**src/rtl/arb_pack_pkg.sv**
```systemverilog
// rtl/arb_pack_pkg.sv - shared constants and helpers for the arbiter word packer
package arb_pack_pkg;

    localparam int BYTE_W     = 8;
    localparam int WORD_BYTES = 4;
    localparam int LANE_W     = 2;
    localparam int WORD_W     = 32;
    localparam int ENTRY_W    = WORD_BYTES + WORD_W;

    // Accumulator control states: EMPTY holds no bytes, PARTIAL holds 1-3
    localparam logic [0:0] ST_EMPTY   = 1'b0;
    localparam logic [0:0] ST_PARTIAL = 1'b1;

    // Contiguous lane-enable mask for a word holding n bytes (n = 0..4)
    function automatic logic [WORD_BYTES-1:0] be_mask(input logic [LANE_W:0] n);
        logic [WORD_BYTES-1:0] m;
        case (n)
            3'd1:    m = 4'b0001;
            3'd2:    m = 4'b0011;
            3'd3:    m = 4'b0111;
            3'd4:    m = 4'b1111;
            default: m = 4'b0000;
        endcase
        return m;
    endfunction

endpackage

```
**src/rtl/arb_word_packer_word_queue.sv**
```systemverilog
// rtl/arb_word_packer_word_queue.sv - small synchronous FIFO holding completed words
module word_queue #(
    parameter int WIDTH = 36,
    parameter int DEPTH = 2
) (
    input  logic             clk,
    input  logic             rst,
    input  logic             push,
    input  logic [WIDTH-1:0] push_data,
    input  logic             pop,
    output logic             full,
    output logic             empty,
    output logic [WIDTH-1:0] head
);

    localparam int AW = (DEPTH > 1) ? $clog2(DEPTH) : 1;
    localparam logic [AW:0] DEPTH_C = (AW + 1)'(DEPTH);

    logic [WIDTH-1:0] mem [DEPTH];
    logic [AW-1:0]    wr_ptr;
    logic [AW-1:0]    rd_ptr;
    logic [AW:0]      count;
    logic             wr_en;
    logic             rd_en;

    assign full  = (count == DEPTH_C);
    assign empty = (count == '0);
    assign head  = mem[rd_ptr];

    // A pop in the same cycle frees the slot a full-queue push needs
    assign wr_en = push && (!full || pop);
    assign rd_en = pop && !empty;

    // Storage, pointers (wrap naturally at power-of-two depth) and occupancy
    always_ff @(posedge clk) begin
        if (rst) begin
            wr_ptr <= '0;
            rd_ptr <= '0;
            count  <= '0;
            for (int i = 0; i < DEPTH; i++) begin
                mem[i] <= '0;
            end
        end else begin
            if (wr_en) begin
                mem[wr_ptr] <= push_data;
                wr_ptr      <= wr_ptr + 1'b1;
            end
            if (rd_en) begin
                rd_ptr <= rd_ptr + 1'b1;
            end
            case ({wr_en, rd_en})
                2'b10:   count <= count + 1'b1;
                2'b01:   count <= count - 1'b1;
                default: count <= count;
            endcase
        end
    end

endmodule

```
**src/rtl/arb_word_packer.sv**
```systemverilog
// rtl/arb_word_packer.sv - packs the arbiter byte stream into 32-bit words with byte enables
module arb_word_packer
    import arb_pack_pkg::*;
#(
    parameter int OUT_DEPTH = 2
) (
    input  logic                  clk,
    input  logic                  rst,
    input  logic [BYTE_W-1:0]     din,
    input  logic                  din_valid,
    input  logic                  flush,
    output logic [WORD_W-1:0]     word_out,
    output logic [WORD_BYTES-1:0] be_out,
    output logic                  word_valid,
    input  logic                  word_ready,
    output logic                  overflow,
    output logic                  overflow_sticky,
    output logic [LANE_W-1:0]     fill
);

    logic [0:0]            state;
    logic [LANE_W-1:0]     lane;
    logic [WORD_W-1:0]     acc;
    logic [WORD_W-1:0]     acc_wr;
    logic [LANE_W:0]       bytes_after;
    logic                  complete;
    logic                  pop;
    logic                  drop;
    logic                  q_full;
    logic                  q_empty;
    logic [ENTRY_W-1:0]    q_head;

    // Word as it would look with this cycle's byte merged into its lane
    always_comb begin
        acc_wr = acc;
        if (din_valid) begin
            acc_wr[{lane, 3'b000} +: BYTE_W] = din;
        end
    end

    assign bytes_after = {1'b0, lane} + {{LANE_W{1'b0}}, din_valid};

    // Full word on the fourth byte, or a flush while any byte is held or arriving
    assign complete = (din_valid && (lane == 2'd3))
                   || (flush && ((state == ST_PARTIAL) || din_valid));

    assign pop  = word_valid && word_ready;
    assign drop = complete && q_full && !pop;

    word_queue #(
        .WIDTH (ENTRY_W),
        .DEPTH (OUT_DEPTH)
    ) u_queue (
        .clk       (clk),
        .rst       (rst),
        .push      (complete && !drop),
        .push_data ({be_mask(bytes_after), acc_wr}),
        .pop       (pop),
        .full      (q_full),
        .empty     (q_empty),
        .head      (q_head)
    );

    assign word_valid = !q_empty;
    assign be_out     = q_head[ENTRY_W-1:WORD_W];
    assign word_out   = q_head[WORD_W-1:0];
    assign fill       = lane;

    // Accumulator FSM: collect bytes, clear on every completion (kept or dropped)
    always_ff @(posedge clk) begin
        if (rst) begin
            state <= ST_EMPTY;
            lane  <= '0;
            acc   <= '0;
        end else if (complete) begin
            state <= ST_EMPTY;
            lane  <= '0;
            acc   <= '0;
        end else if (din_valid) begin
            state <= ST_PARTIAL;
            lane  <= lane + 1'b1;
            acc   <= acc_wr;
        end
    end

    // Loss flags: one-cycle pulse per dropped word, sticky until reset
    always_ff @(posedge clk) begin
        if (rst) begin
            overflow        <= 1'b0;
            overflow_sticky <= 1'b0;
        end else begin
            overflow        <= drop;
            overflow_sticky <= overflow_sticky | drop;
        end
    end

endmodule

```
**config.mk**
```make
export PLATFORM = ihp-sg13g2
export DESIGN_NAME = arb_word_packer
export DESIGN_NICKNAME = d
export VERILOG_FILES = /design/src/rtl/arb_pack_pkg.sv /design/src/rtl/arb_word_packer_word_queue.sv /design/src/rtl/arb_word_packer.sv
export SDC_FILE = /design/constraint.sdc
export NUM_CORES = 1
export LEC_CHECK = 0
export BUFFER_PORTS_ARGS = -buffer_cell sg13g2_buf_2
export CAP_MARGIN = 20
export CORE_AREA = 18 18 191 143
export DETAILED_ROUTE_END_ITERATION = 6
export DIE_AREA = 0 0 209 161
export HOLD_SLACK_MARGIN = 0.15
export PLACE_DENSITY_LB_ADDON = 0.2
export SLEW_MARGIN = 5
export SYNTH_ARGS = -nofsm -noshare
export SYNTH_HDL_FRONTEND = slang
export SYNTH_HIERARCHICAL = 1
export SYNTH_SLANG_ARGS = --single-unit
```
**constraint.sdc**
```tcl
create_clock -name clk -period 1.85 [get_ports clk]
set_input_delay 0.37 -clock clk [delete_from_list [all_inputs] [get_ports clk]]
set_output_delay 0.37 -clock clk [all_outputs]
set_load 0.02 [all_outputs]
```
==> flow_metrics.py, run 1 <==
metrics = {
    "synth": {
        "synthesis.area_um2": 10300,
        "synth_flop_cell": "dfrbpq_1",
        "yosysTopAreaCell": "dfrbpq_1",
        "synth.ff_latch_count": 114,
        "yosysTopAreaCellShare": 0.542,
        "netlist_instances": 578,
        "synth_common_cells": "117 x nand2_1, 114 x dfrbpq_1, 85 x o21ai_1",
        "syn_area_per_cell_um2": 17.8,
        "ys_top_cells_by_area": "dfrbpq_1 54%, nand2_1 8.2%, o21ai_1 7.5%",
        "yosysWarnings": 4,
        "yosysMostFrequentCell": "nand2_1",
        "yosysSeqAreaShare": 0.542,
        "yosys.cell_types.count": 29,
    },
    "sta": {
        "finalHoldViolCount": 0,
        "setup_violations": 0,
        "drv_fanout": 1,
        "slew_viol_final": 0,
        "worst_slew_pin_slew_ns": 0.552,
        "fin_crit_sh": 0.907,
        "rsz0062_at_grt": "false",
        "slew_headroom": 0.780,
        "fin_tns_setup_ns": 0,
        "fin_crit_ns": 1.68,
        "fmax_ghz": 0.596,
        "skew_ns": 0.00725,
    },
    "global_routing": {
        "grt_antenna_before_repair": 0,
        "grt_pass1_vias": 4569,
        "grt_first_pass_wirelength_um": 30400,
        "grt_usage": 0.0783,
        "overflow": 0,
        "grt_max_degree": 17,
    },
    "clock_tree": {
        "postCtsHoldBufs": 0,
        "clkSlewWorstSetupHoldPaths_ns": 0.02,
        "cts_resized": 0,
        "insertion_delay_ns": 0.37,
        "cts_max_level": 5,
        "root_buffer": "buf_8",
        "cts_inserted_buffers": 49,
        "post-cts-setup-buffers": 0,
        "cts_tree": "built",
        "cts_max_path_buffers": 3,
        "cts.sink_count": 114,
    },
    "power": {
        "sw_frac_of_total": 0.167,
        "clkPwrFrac": 0.491,
        "power.switching_mw": 1.22,
        "internal-power_mw": 6.08,
        "ir_drop_mv": 8.96,
        "power_density_nw_per_um2": 564,
        "power_frac_comb": 0.041,
        "p_leak_nw": 571,
        "seqPwrFrac": 0.467,
    },
    "detailed_routing": {
        "vias_per_cell": 5.15,
        "wl_metal2_um": 10200,
        "route.metal4.wl_um": 238,
        "dr.pass1.iters": 4,
        "antenna_left": 0,
        "totalWireLength_um": 18800,
        "routed-via-count": 4273,
        "post_drt_wl_per_cell_um": 22.6,
        "drtIter0Drc": 243,
        "wl_metal3_um": 8310,
        "drcViolationCount": 0,
    },
    "die": {
        "pin_count": 54,
        "die_area_um2": 33600,
        "die_w_um": 209,
        "rows": 32,
        "initial_core_util": 0.494,
        "die_h_um": 161,
        "n_tap_cell": 0,
        "core_um2": 20800,
    },
    "setup_path": {
        "worstPathArrival_ns": 1.31,
        "critPathRequiredTime_ns": 1.48,
        "end_kind": "output port",
        "rr_worst_depth": 9,
        "worstSetupPathType": "reg2out",
        "r2r_slack_ns": 0.28,
        "r2r-start": "u_queue/count[1]",
        "worstReg2RegEnd": "u_queue/mem[0][3]",
        "crit_fanout": 8,
        "startpoint_type": "register",
    },
    "min_path": {
        "hold_path.class": "in2reg",
        "min_to": "acc[2]",
        "hold_depth": 3,
        "hp-start": "din[2]",
    },
    "place": {
        "dp_hpwl_um": 13600,
        "gp_congestion": 0.486,
        "portBuffers": 53,
        "post-place-cells": 766,
        "placed_cell_area_um2": 11400,
    },
    "layout": {
        "drive_above_1_share": 0.189,
        "antenna_cells": 0,
        "instances_no_fill": 829,
        "syn_to_final_growth_pct": 25.6,
        "post-route-cell-area_um2": 12900,
        "final_nets": 830,
    },
    "flow_run": {
        "max-cap-violations": 0,
    },
    "run_status": {
        "status": "finished with violations",
        "failed_checks": "fanout limit",
    },
}
## how the worst max path moves through the flow
stage	from	slack, ns	endpoint
2_1_floorplan	din_valid	0.26	u_queue/mem[0][21]
3_3_place_gp	din_valid	0.19	u_queue/mem[0][33]
3_5_place_dp	din_valid	0.11	u_queue/mem[0][33]
4_1_cts	register	0.11	word_out[18]
5_1_grt	register	0.0009	word_out[18]
6_report	register	0.17	word_out[18]
## power groups by stage
stage | Sequential (mW) | Clock, mW | Combinational, mW
finish | 3.41 | 3.59 | 0.301
global route | 3.41 | 3.78 | 0.339
CTS | 3.41 | 3.62 | 0.300
detailed placement | 3.44 | 0 | 0.297
global placement | 3.44 | 0 | 0.293
floorplan | 3.44 | 0 | 0.251
## per-stage QoR
stage	setup slack (ns)	util	total power [mW]	hold WS [ns]
2_1_floorplan	0.256	-	3.69	0.272
3_3_place_gp	0.187	0.545	3.73	0.282
3_5_place_dp	0.114	0.545	3.74	0.287
4_1_cts	0.111	0.621	7.33	0.232
5_1_grt	0.000921	0.621	7.53	0.237
6_report	0.172	0.621	7.30	0.261
## routing by layer
layer	track usage	vias up	part of all wire
Metal1	-	2346	-
Metal2	0.196	1874	0.54
Metal3	0.125	53	0.44
Metal4	0	0	0.013
Metal5	0	-	0
## cells by family (layout without fill, tap and decap cells)
| family | count (synthesis) | after routing | synth area share |
|---|---|---|---|
| and+or+nand+nor | 218 | 218 | 0.176 |
| xor gates and xnor gates | 1 | 1 | 0.00141 |
| buffers and inverters | 81 | 220 | 0.0981 |
| muxes | 24 | 24 | 0.0437 |
| AOI/OAI and AO/OA | 138 | 138 | 0.138 |
| other | 2 | 114 | 0.00141 |
| DFF | 114 | 114 | 0.542 |
## sequential cells by signal, indices dropped and copies added, names as in the netlist, named ones only
| signal | count |
|---|---|
| u_queue/mem | 72 |
| acc | 32 |
| fill | 2 |
| u_queue/count | 2 |
| overflow | 1 |
| overflow_sticky | 1 |
| state | 1 |
| u_queue/rd_ptr | 1 |
| u_queue/wr_ptr | 1 |
## area by class of cell
cell class | instances | area, µm²
sequential | 114 | 5580
tie | 114 | 827
clock inverter | 14 | 76.2
multi-input combinational | 381 | 3690
inverter | 43 | 247
clock buffer | 49 | 1500
timing repair buffer | 114 | 1010
fill | 1111 | 7900
## critical path, stage by stage, from the launching register on
cell and delay (ns):
dfrbpq_1 0.31, buf_2 0.15, buf_1 0.18, nand2_1 0.08
o21ai_1 0.07, buf_2 0.14
## placed cells by master (no fill, tap or decap), types with 3 or more instances in the layout
cell type and n:
nand2_1 117, mux2_2 8, nor2_1 46, buf_8 37
inv_1 56, nor2b_1 3, nor2b_2 27, buf_16 16
mux2_1 16, a21o_1 39, nand3b_1 5, nand2b_1 5
a21oi_1 9, nand3_1 10, a21oi_2 4, dfrbpq_1 114
buf_1 49, o21ai_1 85, buf_2 60, tiehi 114
(Power assumes the default switching activity.)
==> inputs of run 2 (changes only) <==
- SETUP_SLACK_MARGIN: not set -> 0.4
- clock period: 1.85 -> 1.9 ns (I/O delays scaled with it)
==> run 2 against run 1 <==
Compared with the run above: highest routed layer is now Metal5; total power is 2.3% lower; die area stayed put; clock power decreased by 3%; clock skew about the same; the flow still finishes with violations (fanout limit).
==> flow_metrics.py, run 2 (synthesis results as in run 1) <==
metrics = {
    "layout": {
        "instances_no_fill": 841,
        "syn_to_final_growth_pct": 29.1,
        "top_register": "u_queue/mem",
        "final_nets": 842,
        "most-common-layout-cells": "116 x nand2_1, 114 x tiehi, 110 x dfrbpq_1, 85 x o21ai_1, 68 x buf_2",
        "drive_above_1_share": 0.228,
        "antenna_cells": 0,
        "largest_reg_flops": 72,
        "final_common_cell": "nand2_1",
        "top_regs": "u_queue/mem x72, acc x32",
    },
    "power": {
        "p_leak_nw": 571,
        "power_density_nw_per_um2": 536,
        "sw_frac_of_total": 0.167,
        "power_frac_comb": 0.045,
        "clkPwrFrac": 0.489,
        "seqPwrFrac": 0.466,
        "ir_drop_mv": 9.99,
        "power.switching_mw": 1.19,
        "internal-power_mw": 5.94,
    },
    "setup_path": {
        "timing.critical_path.slowest_cell_delay_ns": 0.19,
        "worstPathArrival_ns": 1.06,
        "worstSetupPathType": "reg2out",
        "end_kind": "output port",
        "crit_top_cell": "buf_2",
        "critPathRequiredTime_ns": 1.52,
        "cp_cell_sequence": "buf_2, buf_8, buf_2, nand2_1, o21ai_1, buf_2",
        "slowest_stage": "dfrbpq_2",
        "crit_fanout": 6,
        "startpoint_type": "register",
    },
    "detailed_routing": {
        "antenna_left": 0,
        "wl_metal3_um": 8570,
        "routed-via-count": 4282,
        "dr.pass1.iters": 4,
        "route.metal4.wl_um": 363,
        "totalWireLength_um": 19100,
        "wl_metal2_um": 10100,
        "drcViolationCount": 0,
        "post_drt_wl_per_cell_um": 22.7,
        "maxUsedRoutingLayer": "Metal5",
        "vias_per_cell": 5.09,
        "drtIter0Drc": 170,
    },
    "clock_tree": {
        "root_buffer": "buf_8",
        "cts.sink_count": 114,
        "postCtsHoldBufs": 0,
        "cts_inserted_buffers": 49,
        "cts_max_path_buffers": 3,
        "cts_tree": "built",
        "clkSlewWorstSetupHoldPaths_ns": 0.02,
        "insertion_delay_ns": 0.36,
        "cts_max_level": 5,
    },
    "global_routing": {
        "grt_max_degree": 17,
        "overflow": 0,
        "grt_first_pass_wirelength_um": 30600,
        "grt_pass1_vias": 4602,
        "grt_antenna_before_repair": 0,
        "grt_usage": 0.0786,
    },
    "sta": {
        "drv_fanout": 1,
        "slew_viol_final": 0,
        "worst_slew_pin_slew_ns": 0.262,
        "fin_crit_sh": 0.758,
        "fin_tns_setup_ns": 0,
        "slew_headroom": 0.896,
        "finalHoldViolCount": 0,
        "rsz0062_at_grt": "true",
        "setup_violations": 0,
        "fmax_ghz": 0.694,
        "fin_crit_ns": 1.44,
        "skew_ns": 0.00691,
    },
    "flow_run": {
        "max-cap-violations": 0,
    },
    "run_status": {
        "failed_checks": "fanout limit",
        "status": "finished with violations",
    },
    "die": {
        "die_area_um2": 33600,
        "initial_core_util": 0.494,
        "n_tap_cell": 0,
        "pin_count": 54,
        "core_um2": 20800,
        "die_w_um": 209,
        "die_h_um": 161,
        "rows": 32,
    },
    "place": {
        "portBuffers": 53,
        "post-place-cells": 767,
        "gp_congestion": 0.501,
        "dp_hpwl_um": 14000,
    },
    "min_path": {
        "hold_path.class": "in2reg",
    },
}
## run 2: metal layers
layer	vias up	track usage
Metal3	59	0.127
Metal2	1851	0.195
Metal1	2369	-
Metal5	-	0
Metal4	3	0
## run 2: path summary, 6_finish.rpt
| check | from | endpoint | slack (ns) | cells after the start |
|---|---|---|---|---|
| worst min-delay path | rst | u_queue/rd_ptr | 0.25 | 2 |
| worst max-delay path | register | word_out[21] | 0.46 | 6 |
| worst min register to register | u_queue/mem[1][7] | u_queue/mem[1][7] | 0.29 | 2 |
| worst max register to register | fill[1] | u_queue/mem[0][18] | 0.53 | 9 |
## run 2: final cells by class
cell class	instances	area [µm²]
fill	1027	7540
sequential	114	5590
multi-input combinational	381	3730
clock buffer	49	1500
timing repair buffer	126	1330
tie	114	827
inverter	43	247
clock inverter	14	76.2
## run 2: critical path: cells and delay by family, from the launching register on
| family | cells | cell delay (ns) |
|---|---|---|
| and+or+nand+nor | 1 | 0.06 |
| DFF | 1 | 0.19 |
| AOI/OAI and AO/OA | 1 | 0.05 |
| buffers and inverters | 4 | 0.40 |
## run 2: what timing repair did
item                       4_1_cts  5_1_grt
cloned                           0        0
setup endpoints to repair       58       93
gates resized for setup         26       30
setup buffers                    4        7
pin swaps                        1        4
## run 2: through the flow
step / util / total power, mW / worst slack, ns / hold WS, ns / instance area, µm²
final: 0.638 / 7.14 / 0.460 / 0.253 / 13300
after global routing: 0.638 / 7.34 / 0.362 / 0.240 / 13300
after CTS: 0.628 / 7.14 / 0.382 / 0.225 / 13100
after detailed placement: 0.543 / 3.62 / 0.145 / 0.285 / 11300
after global placement: 0.543 / 3.62 / 0.207 / 0.282 / 11300
after floorplan: - / 3.59 / 0.362 / 0.272 / 11200
## run 2: power groups by stage
| stage | logic, mW | clock network (mW) | registers (mW) |
|---|---|---|---|
| 2_1_floorplan | 0.248 | 0 | 3.35 |
| 3_3_place_gp | 0.271 | 0 | 3.35 |
| 3_5_place_dp | 0.276 | 0 | 3.35 |
| 4_1_cts | 0.297 | 3.52 | 3.32 |
| 5_1_grt | 0.356 | 3.66 | 3.33 |
| 6_report | 0.320 | 3.49 | 3.32 |
==> inputs of run 3 (changes only) <==
- clock period: 1.9 -> 1.4 ns (I/O delays scaled with it)
==> run 3 against run 2 <==
Compared with the run above: sequential share of layout area fell by 5.4 points; largest power group unchanged; utilization rose by 9.4 points; cell count increased by 4.0%; first-iteration DRC count is 77% higher; global-route usage is 0.55 points higher; clock power increased by 36%; non-clock buffer count grew 34; highest routed layer unchanged; setup slack worse by 0.41 ns; clock skew shrank 0.00076 ns; hold slack worse by 0.070 ns; the run still ends with fanout limit unresolved; total power rose by 39%; die area unchanged.
==> flow_metrics.py, run 3 (synthesis results as in run 1) <==
metrics = {
    "layout": {
        "antenna_cells": 0,
        "top_regs": "u_queue/mem x72, acc x32",
        "num-fill-cells": 873,
        "most-common-layout-cells": "114 x tiehi, 110 x dfrbpq_1, 85 x o21ai_1, 62 x buf_8, 61 x nand2_2",
        "largest_reg_flops": 72,
        "final_nets": 876,
        "instances_no_fill": 875,
        "post-route-cell-area_um2": 15300,
        "syn_to_final_growth_pct": 48.1,
        "top_register": "u_queue/mem",
        "drive_above_1_share": 0.390,
        "final_common_cell": "tiehi",
    },
    "global_routing": {
        "grt_max_degree": 17,
        "grt_first_pass_wirelength_um": 32400,
        "grt_pass1_vias": 4840,
        "grt_antenna_before_repair": 0,
        "grt_usage": 0.0841,
        "overflow": 0,
    },
    "place": {
        "placed_cell_area_um2": 11800,
        "dp_hpwl_um": 14300,
        "post-place-cells": 775,
        "gp_congestion": 0.469,
        "portBuffers": 53,
    },
    "detailed_routing": {
        "drtIter0Drc": 301,
        "routed-via-count": 4623,
        "antenna_left": 0,
        "post_drt_wl_per_cell_um": 24.7,
        "totalWireLength_um": 21600,
        "drcViolationCount": 0,
        "vias_per_cell": 5.28,
        "dr.pass1.iters": 4,
    },
    "setup_path": {
        "startpoint_type": "register",
        "crit_cells": 5,
        "critPathTopFamily": "buffers and inverters",
        "end_kind": "output port",
        "r2r-start": "fill[1]",
        "crit_buf_inv": 4,
        "worstPathArrival_ns": 1.07,
        "crit_fanout": 8,
        "worstSetupPathType": "reg2out",
        "crit_top_cell": "buf_16",
        "slowest_stage": "dfrbpq_2",
        "rr_worst_depth": 9,
        "cp_cell_sequence": "buf_8, buf_16, buf_16, o21ai_1, buf_2",
        "critPathRequiredTime_ns": 1.12,
        "timing.critical_path.slowest_cell_delay_ns": 0.21,
    },
    "power": {
        "p_leak_nw": 507,
        "ir_drop_mv": 9.04,
        "internal-power_mw": 8.24,
        "sw_frac_of_total": 0.172,
        "seqPwrFrac": 0.453,
        "power.switching_mw": 1.71,
        "power_frac_comb": 0.069,
        "power_density_nw_per_um2": 652,
        "clkPwrFrac": 0.478,
    },
    "clock_tree": {
        "clkSlewWorstSetupHoldPaths_ns": 0.02,
        "cts.sink_count": 114,
        "cts_inserted_buffers": 49,
        "cts_max_path_buffers": 3,
        "cts_max_level": 5,
        "insertion_delay_ns": 0.36,
        "root_buffer": "buf_8",
        "cts_tree": "built",
        "postCtsHoldBufs": 0,
    },
    "die": {
        "core_um2": 20800,
        "rows": 32,
        "die_area_um2": 33600,
        "initial_core_util": 0.494,
        "die_h_um": 161,
        "pin_count": 54,
        "die_w_um": 209,
        "n_tap_cell": 0,
    },
    "sta": {
        "slew_headroom": 0.908,
        "worst_slew_pin_slew_ns": 0.232,
        "skew_ns": 0.00615,
        "drv_fanout": 1,
        "hold_slack_ns": 0.184,
        "slew_viol_final": 0,
        "setup_violations": 0,
        "rsz0062_at_grt": "true",
        "fin_crit_ns": 1.35,
        "finalHoldViolCount": 0,
        "fmax_ghz": 0.743,
        "fin_crit_sh": 0.961,
    },
    "run_status": {
        "status": "finished with violations",
        "failed_checks": "fanout limit",
    },
    "min_path": {
        "hold_path.class": "in2reg",
        "hp-start": "din[0]",
        "hold_depth": 3,
    },
    "flow_run": {
        "max-cap-violations": 0,
    },
}
[run 3: worst reg2reg max path, stage by stage, from the launching register on]
cell and delay, ns:
dfrbpq_2 0.18, nand3_1 0.10, and2_2 0.12, a21oi_2 0.08, inv_2 0.05, a221oi_1 0.23, buf_4 0.21, buf_8 0.10
nor2_2 0.04, a21o_1 0.12
[run 3: path summary, 6_finish.rpt]
path	endpoint	slack, ns
worst max-delay path	word_out[20]	0.05
worst min-delay path	acc[0]	0.18
worst max register to register	u_queue/mem[0][2]	0.06
worst min register to register	u_queue/mem[1][30]	0.29
[run 3: cell type report]
cell class	count	area (µm²)	share of cell area
clock inverter	14	76.2	0.00499
tie	114	827	0.0542
clock buffer	49	1500	0.0986
timing repair buffer	160	2910	0.190
inverter	43	250	0.0164
multi-input combinational	381	4110	0.269
sequential	114	5590	0.366
[run 3: layer usage]
layer	up-vias	global-route usage	wire, µm
Metal1	2447	-	-
Metal3	76	0.129	8930
Metal5	-	0	40
Metal2	2098	0.217	12100
Metal4	2	0.00120	470
[run 3: power by group through the flow]
stage                     Combinational, mW  Clock [mW]  Sequential (mW)
after global routing                  0.737        4.98             4.51
after floorplan                       0.350           0             4.54
final                                 0.688        4.75             4.51
after global placement                0.432           0             4.54
after CTS                             0.602        4.79             4.51
after detailed placement              0.442           0             4.54
[run 3: timing repair]
item,CTS,global route
endpoints found under the setup margin,146,134
setup buffers,21,16
pin swaps,25,23
resized for setup,156,49
[run 3: per-stage QoR]
step / TNS [ns] / setup slack, ns / power (mW) / util
floorplan: -1.09 / -0.0371 / 4.89 / -
CTS: 0 / 0.0478 / 9.90 / 0.705
global route: -1.03 / -0.0611 / 10.2 / 0.732
finish: 0 / 0.0543 / 9.95 / 0.732
detailed placement: -2.12 / -0.0812 / 4.98 / 0.564
global placement: -0.503 / -0.0271 / 4.97 / 0.564
